### config.mk
export PLATFORM = ihp-sg13g2
export DESIGN_NAME = rtc_timer_core
export DESIGN_NICKNAME = d
export VERILOG_FILES = /design/src/rtl/rtc_pkg.sv /design/src/rtl/rtc_delta_sigma.sv /design/src/rtl/rtc_timer_core.sv
export SDC_FILE = /design/constraint.sdc
export NUM_CORES = 1
export LEC_CHECK = 0
export BUFFER_PORTS_ARGS = -buffer_cell sg13g2_buf_2
export CORE_MARGIN = 35
export CORE_UTILIZATION = 56
export CTS_CLUSTER_SIZE = 4
export DETAILED_ROUTE_END_ITERATION = 8
export PLACE_DENSITY = 0.8
export RECOVER_POWER = 25
export SETUP_SLACK_MARGIN = 0.1
export SLEW_MARGIN = 20
export SYNTH_ARGS = -nofsm -noshare
export SYNTH_HDL_FRONTEND = slang
export SYNTH_HIERARCHICAL = 1
export SYNTH_SLANG_ARGS = --single-unit
### constraint.sdc
create_clock -name clk -period 7.2 [get_ports clk]
set_input_delay 0.36 -clock clk [delete_from_list [all_inputs] [get_ports clk]]
set_output_delay 0.36 -clock clk [all_outputs]
set_load 0.05 [all_outputs]
### src/rtl/rtc_pkg.sv
// Shared constants for the IEEE 1588 real-time clock core.
//   RTC_NS_W / RTC_NSF_W : integer ns and sub-ns fraction widths of the time-of-day counter
//   RTC_SEC_W            : seconds counter width
//   RTC_PER_NS_W / _F_W  : integer and fraction widths of the 8.32 period
//   RTC_DS_W             : period fraction bits folded in by the delta-sigma accumulator
//   RTC_MODULO_DEFAULT   : nominal ns rollover (1e9 ns in 30.8 format)
package rtc_pkg;

  localparam int unsigned RTC_NS_W     = 30;
  localparam int unsigned RTC_NSF_W    = 8;
  localparam int unsigned RTC_SEC_W    = 48;
  localparam int unsigned RTC_PER_NS_W = 8;
  localparam int unsigned RTC_PER_F_W  = 32;
  localparam int unsigned RTC_DS_W     = 24;

  // Derived widths.
  localparam int unsigned RTC_TNS_W = RTC_NS_W + RTC_NSF_W;         // 38, 30.8 time of day
  localparam int unsigned RTC_PER_W = RTC_PER_NS_W + RTC_PER_F_W;   // 40, 8.32 period
  localparam int unsigned RTC_INC_W = RTC_PER_W - RTC_DS_W;         // 16, 8.8 increment

  localparam logic [RTC_TNS_W-1:0] RTC_MODULO_DEFAULT = 38'd256_000000000;

endpackage

### src/rtl/rtc_delta_sigma.sv
// First-order delta-sigma accumulator for the period fraction bits that the 8.8 time counter
// cannot represent. Each cycle frac is added to the accumulator; the overflow is the carry that
// the time counter adds as one extra 1/256 ns, so the long-term rate is exact.
//   clk   in   RTC clock
//   rst   in   asynchronous active-high reset
//   frac  in   low RTC_DS_W bits of the effective period
//   carry out  overflow of acc + frac this cycle (combinational)
module rtc_delta_sigma
  import rtc_pkg::*;
(
  input  logic                clk,
  input  logic                rst,
  input  logic [RTC_DS_W-1:0] frac,
  output logic                carry
);

  logic [RTC_DS_W-1:0] ds_acc_q;
  logic [RTC_DS_W:0]   ds_sum;

  assign ds_sum = {1'b0, ds_acc_q} + {1'b0, frac};
  assign carry  = ds_sum[RTC_DS_W];

  always_ff @(posedge clk or posedge rst) begin
    if (rst) begin
      ds_acc_q <= '0;
    end else begin
      ds_acc_q <= ds_sum[RTC_DS_W-1:0];
    end
  end

endmodule

### src/rtl/rtc_timer_core.sv
// Free-running IEEE 1588 RTC: 48-bit seconds plus 30.8 nanoseconds, advanced every cycle by a
// programmable 8.32 ns period, with optional timed phase adjustment.
// Build option: define RTC_DELTA_SIGMA_EN to fold the low 24 period fraction bits in through a
// delta-sigma accumulator; otherwise those bits are truncated.
//   clk, rst          RTC clock, asynchronous active-high reset
//   time_ld           load time of day (time_reg_ns_in / time_reg_sec_in) this cycle
//   period_ld         load period_in (8.32 ns)
//   time_acc_modulo   ns rollover value, 30.8 format, quasi-static
//   adj_ld            start timed adjustment: period_adj added for adj_ld_data increments
//   time_reg_ns/_sec  registered current time of day
module rtc_timer_core
  import rtc_pkg::*;
(
  input  logic                 rst,
  input  logic                 clk,
  input  logic                 time_ld,
  input  logic [RTC_TNS_W-1:0] time_reg_ns_in,
  input  logic [RTC_SEC_W-1:0] time_reg_sec_in,
  input  logic                 period_ld,
  input  logic [RTC_PER_W-1:0] period_in,
  input  logic [RTC_TNS_W-1:0] time_acc_modulo,
  input  logic                 adj_ld,
  input  logic [31:0]          adj_ld_data,
  input  logic [RTC_PER_W-1:0] period_adj,
  output logic [RTC_TNS_W-1:0] time_reg_ns,
  output logic [RTC_SEC_W-1:0] time_reg_sec
);

  logic [RTC_PER_W-1:0] period_q, period_d;
  logic [RTC_PER_W-1:0] adj_period_q, adj_period_d;
  logic [31:0]          adj_cnt_q, adj_cnt_d;
  logic [RTC_TNS_W-1:0] ns_q, ns_d;
  logic [RTC_SEC_W-1:0] sec_q, sec_d;

  logic                 adj_active;
  logic [RTC_PER_W-1:0] time_adj_08n_32f;
  logic                 carry;
  logic [RTC_INC_W-1:0] inc;
  logic [RTC_TNS_W:0]   ns_sum;
  logic [RTC_TNS_W:0]   ns_sub;
  logic                 ns_wrap;

  assign adj_active       = (adj_cnt_q != 32'd0);
  assign time_adj_08n_32f = period_q + (adj_active ? adj_period_q : '0);

`ifdef RTC_DELTA_SIGMA_EN
  rtc_delta_sigma u_delta_sigma (
    .clk   (clk),
    .rst   (rst),
    .frac  (time_adj_08n_32f[RTC_DS_W-1:0]),
    .carry (carry)
  );
`else
  logic unused_frac;
  assign unused_frac = ^time_adj_08n_32f[RTC_DS_W-1:0];
  assign carry       = 1'b0;
`endif

  assign inc = time_adj_08n_32f[RTC_PER_W-1:RTC_DS_W] + {{(RTC_INC_W-1){1'b0}}, carry};

  // One spare bit so ns + inc cannot overflow before the rollover compare.
  assign ns_sum  = {1'b0, ns_q} + {{(RTC_TNS_W+1-RTC_INC_W){1'b0}}, inc};
  assign ns_sub  = ns_sum - {1'b0, time_acc_modulo};
  assign ns_wrap = (ns_sum >= {1'b0, time_acc_modulo});

  always_comb begin
    period_d = period_ld ? period_in : period_q;
  end

  // A new adj_ld reloads any adjustment in progress instead of decrementing it.
  always_comb begin
    adj_period_d = adj_period_q;
    adj_cnt_d    = adj_cnt_q;
    if (adj_ld) begin
      adj_period_d = period_adj;
      adj_cnt_d    = adj_ld_data;
    end else if (adj_active) begin
      adj_cnt_d = adj_cnt_q - 32'd1;
    end
  end

  always_comb begin
    ns_d  = ns_q;
    sec_d = sec_q;
    if (time_ld) begin
      ns_d  = time_reg_ns_in;
      sec_d = time_reg_sec_in;
    end else if (ns_wrap) begin
      ns_d  = ns_sub[RTC_TNS_W-1:0];
      sec_d = sec_q + {{(RTC_SEC_W-1){1'b0}}, 1'b1};
    end else begin
      ns_d = ns_sum[RTC_TNS_W-1:0];
    end
  end

  always_ff @(posedge clk or posedge rst) begin
    if (rst) begin
      period_q     <= '0;
      adj_period_q <= '0;
      adj_cnt_q    <= '0;
      ns_q         <= '0;
      sec_q        <= '0;
    end else begin
      period_q     <= period_d;
      adj_period_q <= adj_period_d;
      adj_cnt_q    <= adj_cnt_d;
      ns_q         <= ns_d;
      sec_q        <= sec_d;
    end
  end

  assign time_reg_ns  = ns_q;
  assign time_reg_sec = sec_q;

endmodule

==> flow_summary_export.csv, run 1 <==
group,metric,value,unit
global_route,grt-ovfl-total,0,
cells_and_area,fin_nets,2714,
synthesis,syn_avg_cell_area,13.6,um2
cells_and_area,areaGrowthSynthToFinish,11.3,%
cells_and_area,multi_input_comb_area,17300,um2
die,initial_core_util,57.1,%
timing,tns,0,ps
timing,fmax,150,MHz
clock_network,cts_tree,"done",
cells_and_area,diodes,0,
detailed_routing,vias,16200,
detailed_routing,drt_iter0_markers,1083,
timing,slew_violations,0,
synthesis,synth_area_leaders,"dfrbpq_1 32%, o21ai_1 7.1%, xnor2_1 6.8%, nand2_1 6.8%, mux2_1 6.1%",
worst_setup_path,crit_type,"reg -> reg",
clock_network,cts-root-buf,"buf_8",
worst_setup_path,critPathMaxStageDelay,260,ps
clock_network,numCtsBuffers,49,
timing,period_needed,6670,ps
synthesis,synth_area,29900,um2
detailed_routing,antenna_left,0,
timing,setup_viol,0,
status,outcome,"finished, violations left",
timing,worstMarginPinSlew,425,ps
timing,rsz0062_at_grt,"false",
die,core_area,52400,um2
detailed_routing,routed_wirelength,74800,um
power_and_ir_drop,leakage,1.39,uW
status,violations,"fanout limit",
synthesis,synth-simple-area-share,25.1,%
clock_network,cts_max_path_buffers,3,
clock_network,holdBufCountCts,0,
timing,skew,15.2,ps
worst_setup_path,critPathRequiredTime,7430,ps
placement,place_congestion,0.609,
die,tap-cell-count,0,
synthesis,yosysMostFrequentCell,"nand2_1",
synthesis,synth_comb_area_leader,"simple AND/OR/NAND/NOR gates",
clock_network,cts_max_level,5,
worst_setup_path,arrival,6910,ps
worst_setup_path,cpMaxStageDelayCell,"a221oi_1",
timing,drv_fanout,1,
synthesis,synthCells,2197,
die,rows,60,
worst_setup_path,critPathCaptureType,"register",
timing,finalHoldViolations,0,
cells_and_area,fill_cells,2746,
power_and_ir_drop,p_per_area,158,nW/um2
placement,dpl_cell_area,31500,um2
synthesis,ys_seq_elements,198,
clock_network,clkSinkCount,198,
hold_path,hold_start,"time_reg_sec_in[37]",
synthesis,synth_seq_area_share,32.5,%
synthesis,netlist.area_leader.share,32.5,%
power_and_ir_drop,peakVddDrop,2.64,mV
worst_setup_path,cp_max_fo,8,
cells_and_area,seq_area,9700,um2
global_route,globalRouteTotalUtil,10.3,%
synthesis,synth_common_cells,"278 x nand2_1, 234 x o21ai_1, 198 x dfrbpq_1, 194 x buf_1, 144 x nor2_1",
synthesis,synth_flop_cell,"dfrbpq_1",
die,die_w,301,um
synthesis,synth_compound_area_share,15.9,%
worst_setup_path,rr_worst_depth,45,
global_route,antenna_found_initial,0,
synthesis,synth-xor-area-share,11.0,%
detailed_routing,via_per_inst,6.54,
global_route,grt_pass1_wl,109000,um
hold_path,hold_class,"in -> reg",
hold_path,holdPathEnd,"time_reg_sec[37]",
synthesis,yosys_warnings,3,
timing,period_share,92.7,%
global_route,grt_max_degree,17,
worst_setup_path,regToRegStartpoint,"adj_cnt_q[4]",
global_route,grt_pass1_vias,15600,
detailed_routing,wl_per_cell,30.2,um
synthesis,syn_nets,2438,
worst_setup_path,startpoint_type,"register",
clock_network,worstSkewPairLatency,380,ps
die,pin_count,327,
clock_network,clkTransAtPathRegs,30,ps
timing,slew-limit-headroom,83.1,%
hold_path,worstHoldPathCells,3,
cells_and_area,final_area,33300,um2
job,maxCapViolCount,0,
die,fp.dieH,301,um
detailed_routing,drcViolationCount,0,
worst_setup_path,r2r_setup_slack,530,ps
worst_setup_path,r2r_end,"time_reg_sec[17]",
cells_and_area,drive_gt1_share,16.8,%
synthesis,synthMuxAreaShare,6.07,%
synthesis,yosysUniqueCellTypes,37,
placement,place_hpwl,61600,um
detailed_routing,drtPass1Iterations,5,
synthesis,yosys.area.top_type,"dfrbpq_1",
placement,io_buffers,326,
die,dieArea,90600,um2
flip-flops by register name, summed over array words and instances (netlist names):
register,cells
time_reg_ns,38
time_reg_sec,48
adj_period_q,40
adj_cnt_q,32
period_q,40
stage by stage:
step / util (%) / cells / total power [uW] / hold WS, ps / setup WS (ps)
6_report: 63.5 / 2477 / 5250 / 147 / 527
5_1_grt: 63.5 / 2477 / 5530 / 101 / 63.6
4_1_cts: 63.1 / 2451 / 5210 / 112 / 137
3_5_place_dp: 60.1 / 2392 / 4160 / 295 / 113
3_3_place_gp: 60.1 / 2392 / 4090 / 289 / 514
2_1_floorplan: - / 2197 / 3770 / 274 / 1670
cells in the final DEF (no fill, tap or decap), types with 2 or more instances in the layout:
| cell type | Yosys | routed |
|---|---|---|
| nor2_1 | 144 | 144 |
| or2_1 | 35 | 35 |
| and3_1 | 17 | 17 |
| nand4_1 | 37 | 37 |
| buf_2 | 40 | 336 |
| mux2_1 | 100 | 100 |
| xor2_1 | 86 | 86 |
| xnor2_1 | 140 | 140 |
| a221oi_1 | 41 | 41 |
| a21o_1 | 39 | 39 |
| nor4_1 | 16 | 15 |
| a22oi_1 | 36 | 36 |
| a21oi_1 | 116 | 116 |
| nand3b_1 | 10 | 10 |
| buf_4 | 27 | 3 |
| nand2b_1 | 30 | 30 |
| nor2b_1 | 36 | 36 |
| nor4_2 | 7 | 8 |
| buf_16 | 0 | 16 |
| or4_1 | 12 | 12 |
| nor3_2 | 3 | 3 |
| nand2_1 | 278 | 278 |
| buf_8 | 10 | 33 |
| nor2_2 | 8 | 8 |
| nor3_1 | 53 | 53 |
| o21ai_1 | 234 | 234 |
| and2_1 | 53 | 53 |
| nand3_1 | 64 | 64 |
| nand2_2 | 2 | 2 |
| and4_1 | 15 | 15 |
| inv_1 | 83 | 89 |
| buf_1 | 194 | 157 |
| dfrbpq_1 | 198 | 198 |
| a21oi_2 | 5 | 5 |
| or3_1 | 25 | 25 |
report_power, final:
| part | switching (uW) | total (uW) | internal [uW] |
|---|---|---|---|
| logic | 1380 | 2340 | 967 |
| registers | 165 | 1880 | 1710 |
| clock network | 364 | 1030 | 663 |
kinds of logic after synthesis:
logic type	after synthesis
mux	100
buf+inv	354
xor+xnor	226
flops	198
compound gates	472
simple gates	847
how the worst max path moves through the flow:
stage	from	end	slack [ps]	depth (start not counted)
5_1_grt	adj_cnt_q[4]	time_reg_sec[17]	60	41
4_1_cts	adj_cnt_q[4]	time_reg_ns[6]	140	36
3_5_place_dp	adj_cnt_q[4]	time_reg_sec[17]	110	40
3_3_place_gp	adj_cnt_q[4]	time_reg_ns[8]	510	42
6_report	adj_cnt_q[4]	time_reg_sec[17]	530	45
2_1_floorplan	adj_cnt_q[22]	time_reg_sec[47]	1670	50
timing repair:
item	4_1_cts	5_1_grt
pin swaps	1	13
gates resized for setup	0	5
endpoints found under the setup margin	3	82
setup buffers	4	26
cell type report:
| type | instances | share of cell area [%] |
|---|---|---|
| clock buffer | 49 | 4.52 |
| clock inverter | 6 | 0.0982 |
| sequential | 198 | 29.2 |
| timing repair buffer | 496 | 12.7 |
| multi-input combinational | 1645 | 52.1 |
| inverter | 83 | 1.36 |
worst max-delay path, delay by kind of cell (launching register included):
family / cells / cell delay [ps]
compound gates: 16 / 2220
xor+xnor: 1 / 130
buf+inv: 11 / 1510
flops: 1 / 230
simple gates: 17 / 2430
metal layers:
layer	global-route usage (%)	wire [um]	vias to the layer above
Metal1	-	-	8088
Metal2	25.0	37600	7500
Metal3	16.9	33500	615
Metal4	0.272	3640	2
Metal5	0	49	-
No activity file was read; power rests on OpenSTA's default activity.
==> run 2, diff against run 1 <==
ABC_AREA = 1   (was default)
CTS_BUF_LIST = sg13g2_buf_4 sg13g2_buf_8   (was default)
PLACE_DENSITY = 0.81   (was 0.8)
==> run 2 against run 1 <==
The flow still finishes with violations (fanout limit). Clock skew fell by 3.1 ps. Non-clock buffer count down 33. Utilization up 1.9 points. Via count fell by 11%. Global-route usage about the same. Sequential share of layout area increased by 3.1 points.
==> flow_summary_export.csv, run 2 <==
group,metric,value,unit
clock_network,numCtsBuffers,49,
clock_network,cts-root-buf,"buf_8",
synthesis,syn_nets,2270,
worst_setup_path,critPathMostFrequentCell,"nand2_2",
die,die_w,287,um
timing,skew,12.1,ps
detailed_routing,wl_per_cell,27.2,um
global_route,globalRouteTotalUtil,10.4,%
cells_and_area,diodes,0,
die,core_area,45900,um2
die,rows,56,
clock_network,clkTransAtPathRegs,30,ps
synthesis,yosysUniqueCellTypes,41,
placement,dpl.cell_count,2399,
placement,io_buffers,326,
timing,setup_ws,707,ps
synthesis,synth_common_cells,"397 x nand2_1, 267 x inv_1, 198 x dfrbpq_1, 184 x o21ai_1, 152 x nor2_1",
placement,place_hpwl,56400,um
global_route,grt-ovfl-total,0,
timing,period_needed,6490,ps
die,dieArea,82500,um2
cells_and_area,largest_reg_flops,48,
clock_network,worstSkewPairLatency,310,ps
timing,drv_fanout,1,
synthesis,ys_seq_elements,198,
clock_network,cts_max_path_buffers,3,
synthesis,synthCells,2029,
power_and_ir_drop,p_per_area,154,nW/um2
worst_setup_path,arrival,6680,ps
placement,dpl_cell_area,28700,um2
detailed_routing,routed_wirelength,67100,um
detailed_routing,antenna_left,0,
placement,pre_cts_ws,259,ps
worst_setup_path,critPathCaptureType,"register",
cells_and_area,areaGrowthSynthToFinish,13.7,%
global_route,grt_pass1_vias,14300,
synthesis,synth_area_leaders,"dfrbpq_1 37%, nand2_1 11%, o21ai_1 6.3%, inv_1 5.5%, nand2_2 4.3%",
cells_and_area,layout_commonest_cell,"nand2_1",
worst_setup_path,cp_max_fo,8,
power_and_ir_drop,peakVddDrop,6.31,mV
synthesis,synth_area,26400,um2
die,initial_core_util,57.5,%
power_and_ir_drop,total_power,4630,uW
status,violations,"fanout limit",
synthesis,yosys_warnings,3,
worst_setup_path,startpoint_type,"register",
job,maxCapViolCount,0,
synthesis,synth_flop_cell,"dfrbpq_1",
cells_and_area,final_area,30000,um2
cells_and_area,final_cell_mix,"397 x nand2_1, 339 x buf_2, 273 x inv_1",
cells_and_area,final_cells,2464,
timing,period_share,90.2,%
detailed_routing,wl_metal2,34300,um
die,pin_count,327,
timing,tns,0,ps
global_route,grt_pass1_wl,98900,um
synthesis,yosysMostFrequentCell,"nand2_1",
clock_network,cts_tree,"done",
synthesis,synth_seq_area_share,36.7,%
detailed_routing,drtPass1Iterations,5,
worst_setup_path,crit_type,"reg -> reg",
timing,fmax,154,MHz
cells_and_area,drive_gt1_share,24.9,%
detailed_routing,drcViolationCount,0,
die,tap-cell-count,0,
detailed_routing,top_layer,"Metal5",
clock_network,cts_max_level,5,
detailed_routing,wl_metal4,3260,um
cells_and_area,fill_cells,2464,
timing,finalHoldViolations,0,
clock_network,clkSinkCount,198,
timing,worstMarginPinSlew,398,ps
worst_setup_path,cpMaxStageDelayCell,"xnor2_1",
power_and_ir_drop,leakage,1.16,uW
hold_path,hold_class,"in -> reg",
die,fp.dieH,287,um
synthesis,yosys.area.top_type,"dfrbpq_1",
global_route,grt_max_degree,17,
status,outcome,"finished, violations left",
timing,slew-limit-headroom,84.1,%
timing,setup_viol,0,
detailed_routing,wl_metal3,29500,um
cells_and_area,fin_nets,2701,
worst_setup_path,critPathMaxStageDelay,210,ps
worst_setup_path,critPathRequiredTime,7390,ps
global_route,antenna_found_initial,0,
timing,rsz0062_at_grt,"false",
detailed_routing,vias,14400,
detailed_routing,drt_iter0_markers,802,
synthesis,netlist.area_leader.share,36.7,%
synthesis,syn_avg_cell_area,13.0,um2
detailed_routing,via_per_inst,5.86,
placement,place_congestion,0.605,
timing,slew_violations,0,
-- run 2: changes by cell type in the layout (fill, tap and decap cells not counted), moves of 46 or more --
cell / change
o21ai_1: -50
nand2_1: +119
xor2_1: -56
mux2_1: -90
nand2_2: +103
xnor2_1: -77
and2_1: -46
inv_1: +184
-- run 2: area by class of cell --
cell class	instances	area (um2)	area share [%]
flip-flops and latches	198	9700	32.3
inverters	317	1870	6.22
clock inverters	6	32.7	0.109
repair buffers	463	4000	13.3
multi-input cells	1431	13300	44.2
clock buffers	49	1160	3.85
-- run 2: power by group --
part | internal [uW] | total [uW] | switching, uW
logic | 694 | 1930 | 1240
registers | 1740 | 1850 | 111
clock network | 502 | 841 | 338
-- run 2: worst paths after layout --
check / start / to / slack, ps / cells past startpoint
hold reg to reg: adj_cnt_q[31] / adj_cnt_q[31] / 300 / 2
min in group asynchronous: rst / adj_cnt_q[19] / 510 / 3
setup reg to reg: adj_cnt_q[0] / time_reg_sec[47] / 710 / 65
max in group asynchronous: rst / time_reg_ns[26] / 5360 / 8
setup / recovery: adj_cnt_q[0] / time_reg_sec[47] / 710 / 65
hold / removal: adj_ld_data[5] / adj_cnt_q[5] / 210 / 3
-- run 2: kinds of logic (layout without fill, tap and decap cells) --
logic type      Yosys count  after routing  synth area share [%]
compound gates          336            336                  12.2
xor+xnor                 93             93                  5.11
buf+inv                 400            835                  13.0
flops                   198            198                  36.7
mux                      10             10                 0.687
simple gates            992            992                  32.3
-- run 2: worst max-delay path, delay by kind of cell, from the launching register on --
family	cells	cell delay, ps
flip-flops	1	200
AND/OR/NAND/NOR	48	3930
AO/OA/AOI/OAI	6	640
buffers and inverters	10	1400
XOR/XNOR	1	210
-- run 2: what timing repair did --
action                     4_1_cts  5_1_grt
setup buffers                    0       10
hold buffers                     0        0
gates resized for setup          0       12
setup endpoints to repair        0       86
-- run 2: stage by stage --
stage / hold slack (ps) / utilization, %
after detailed placement: 286 / 62.6
after global placement: 286 / 62.6
final: 211 / 65.4
after global routing: 168 / 65.4
after floorplan: 270 / -
after CTS: 181 / 65.1
-- run 2: layer usage --
layer,up-vias,global-route usage (%)
Metal5,-,0
Metal4,2,0.0830
Metal3,464,16.6
Metal2,6520,25.7
Metal1,7458,-
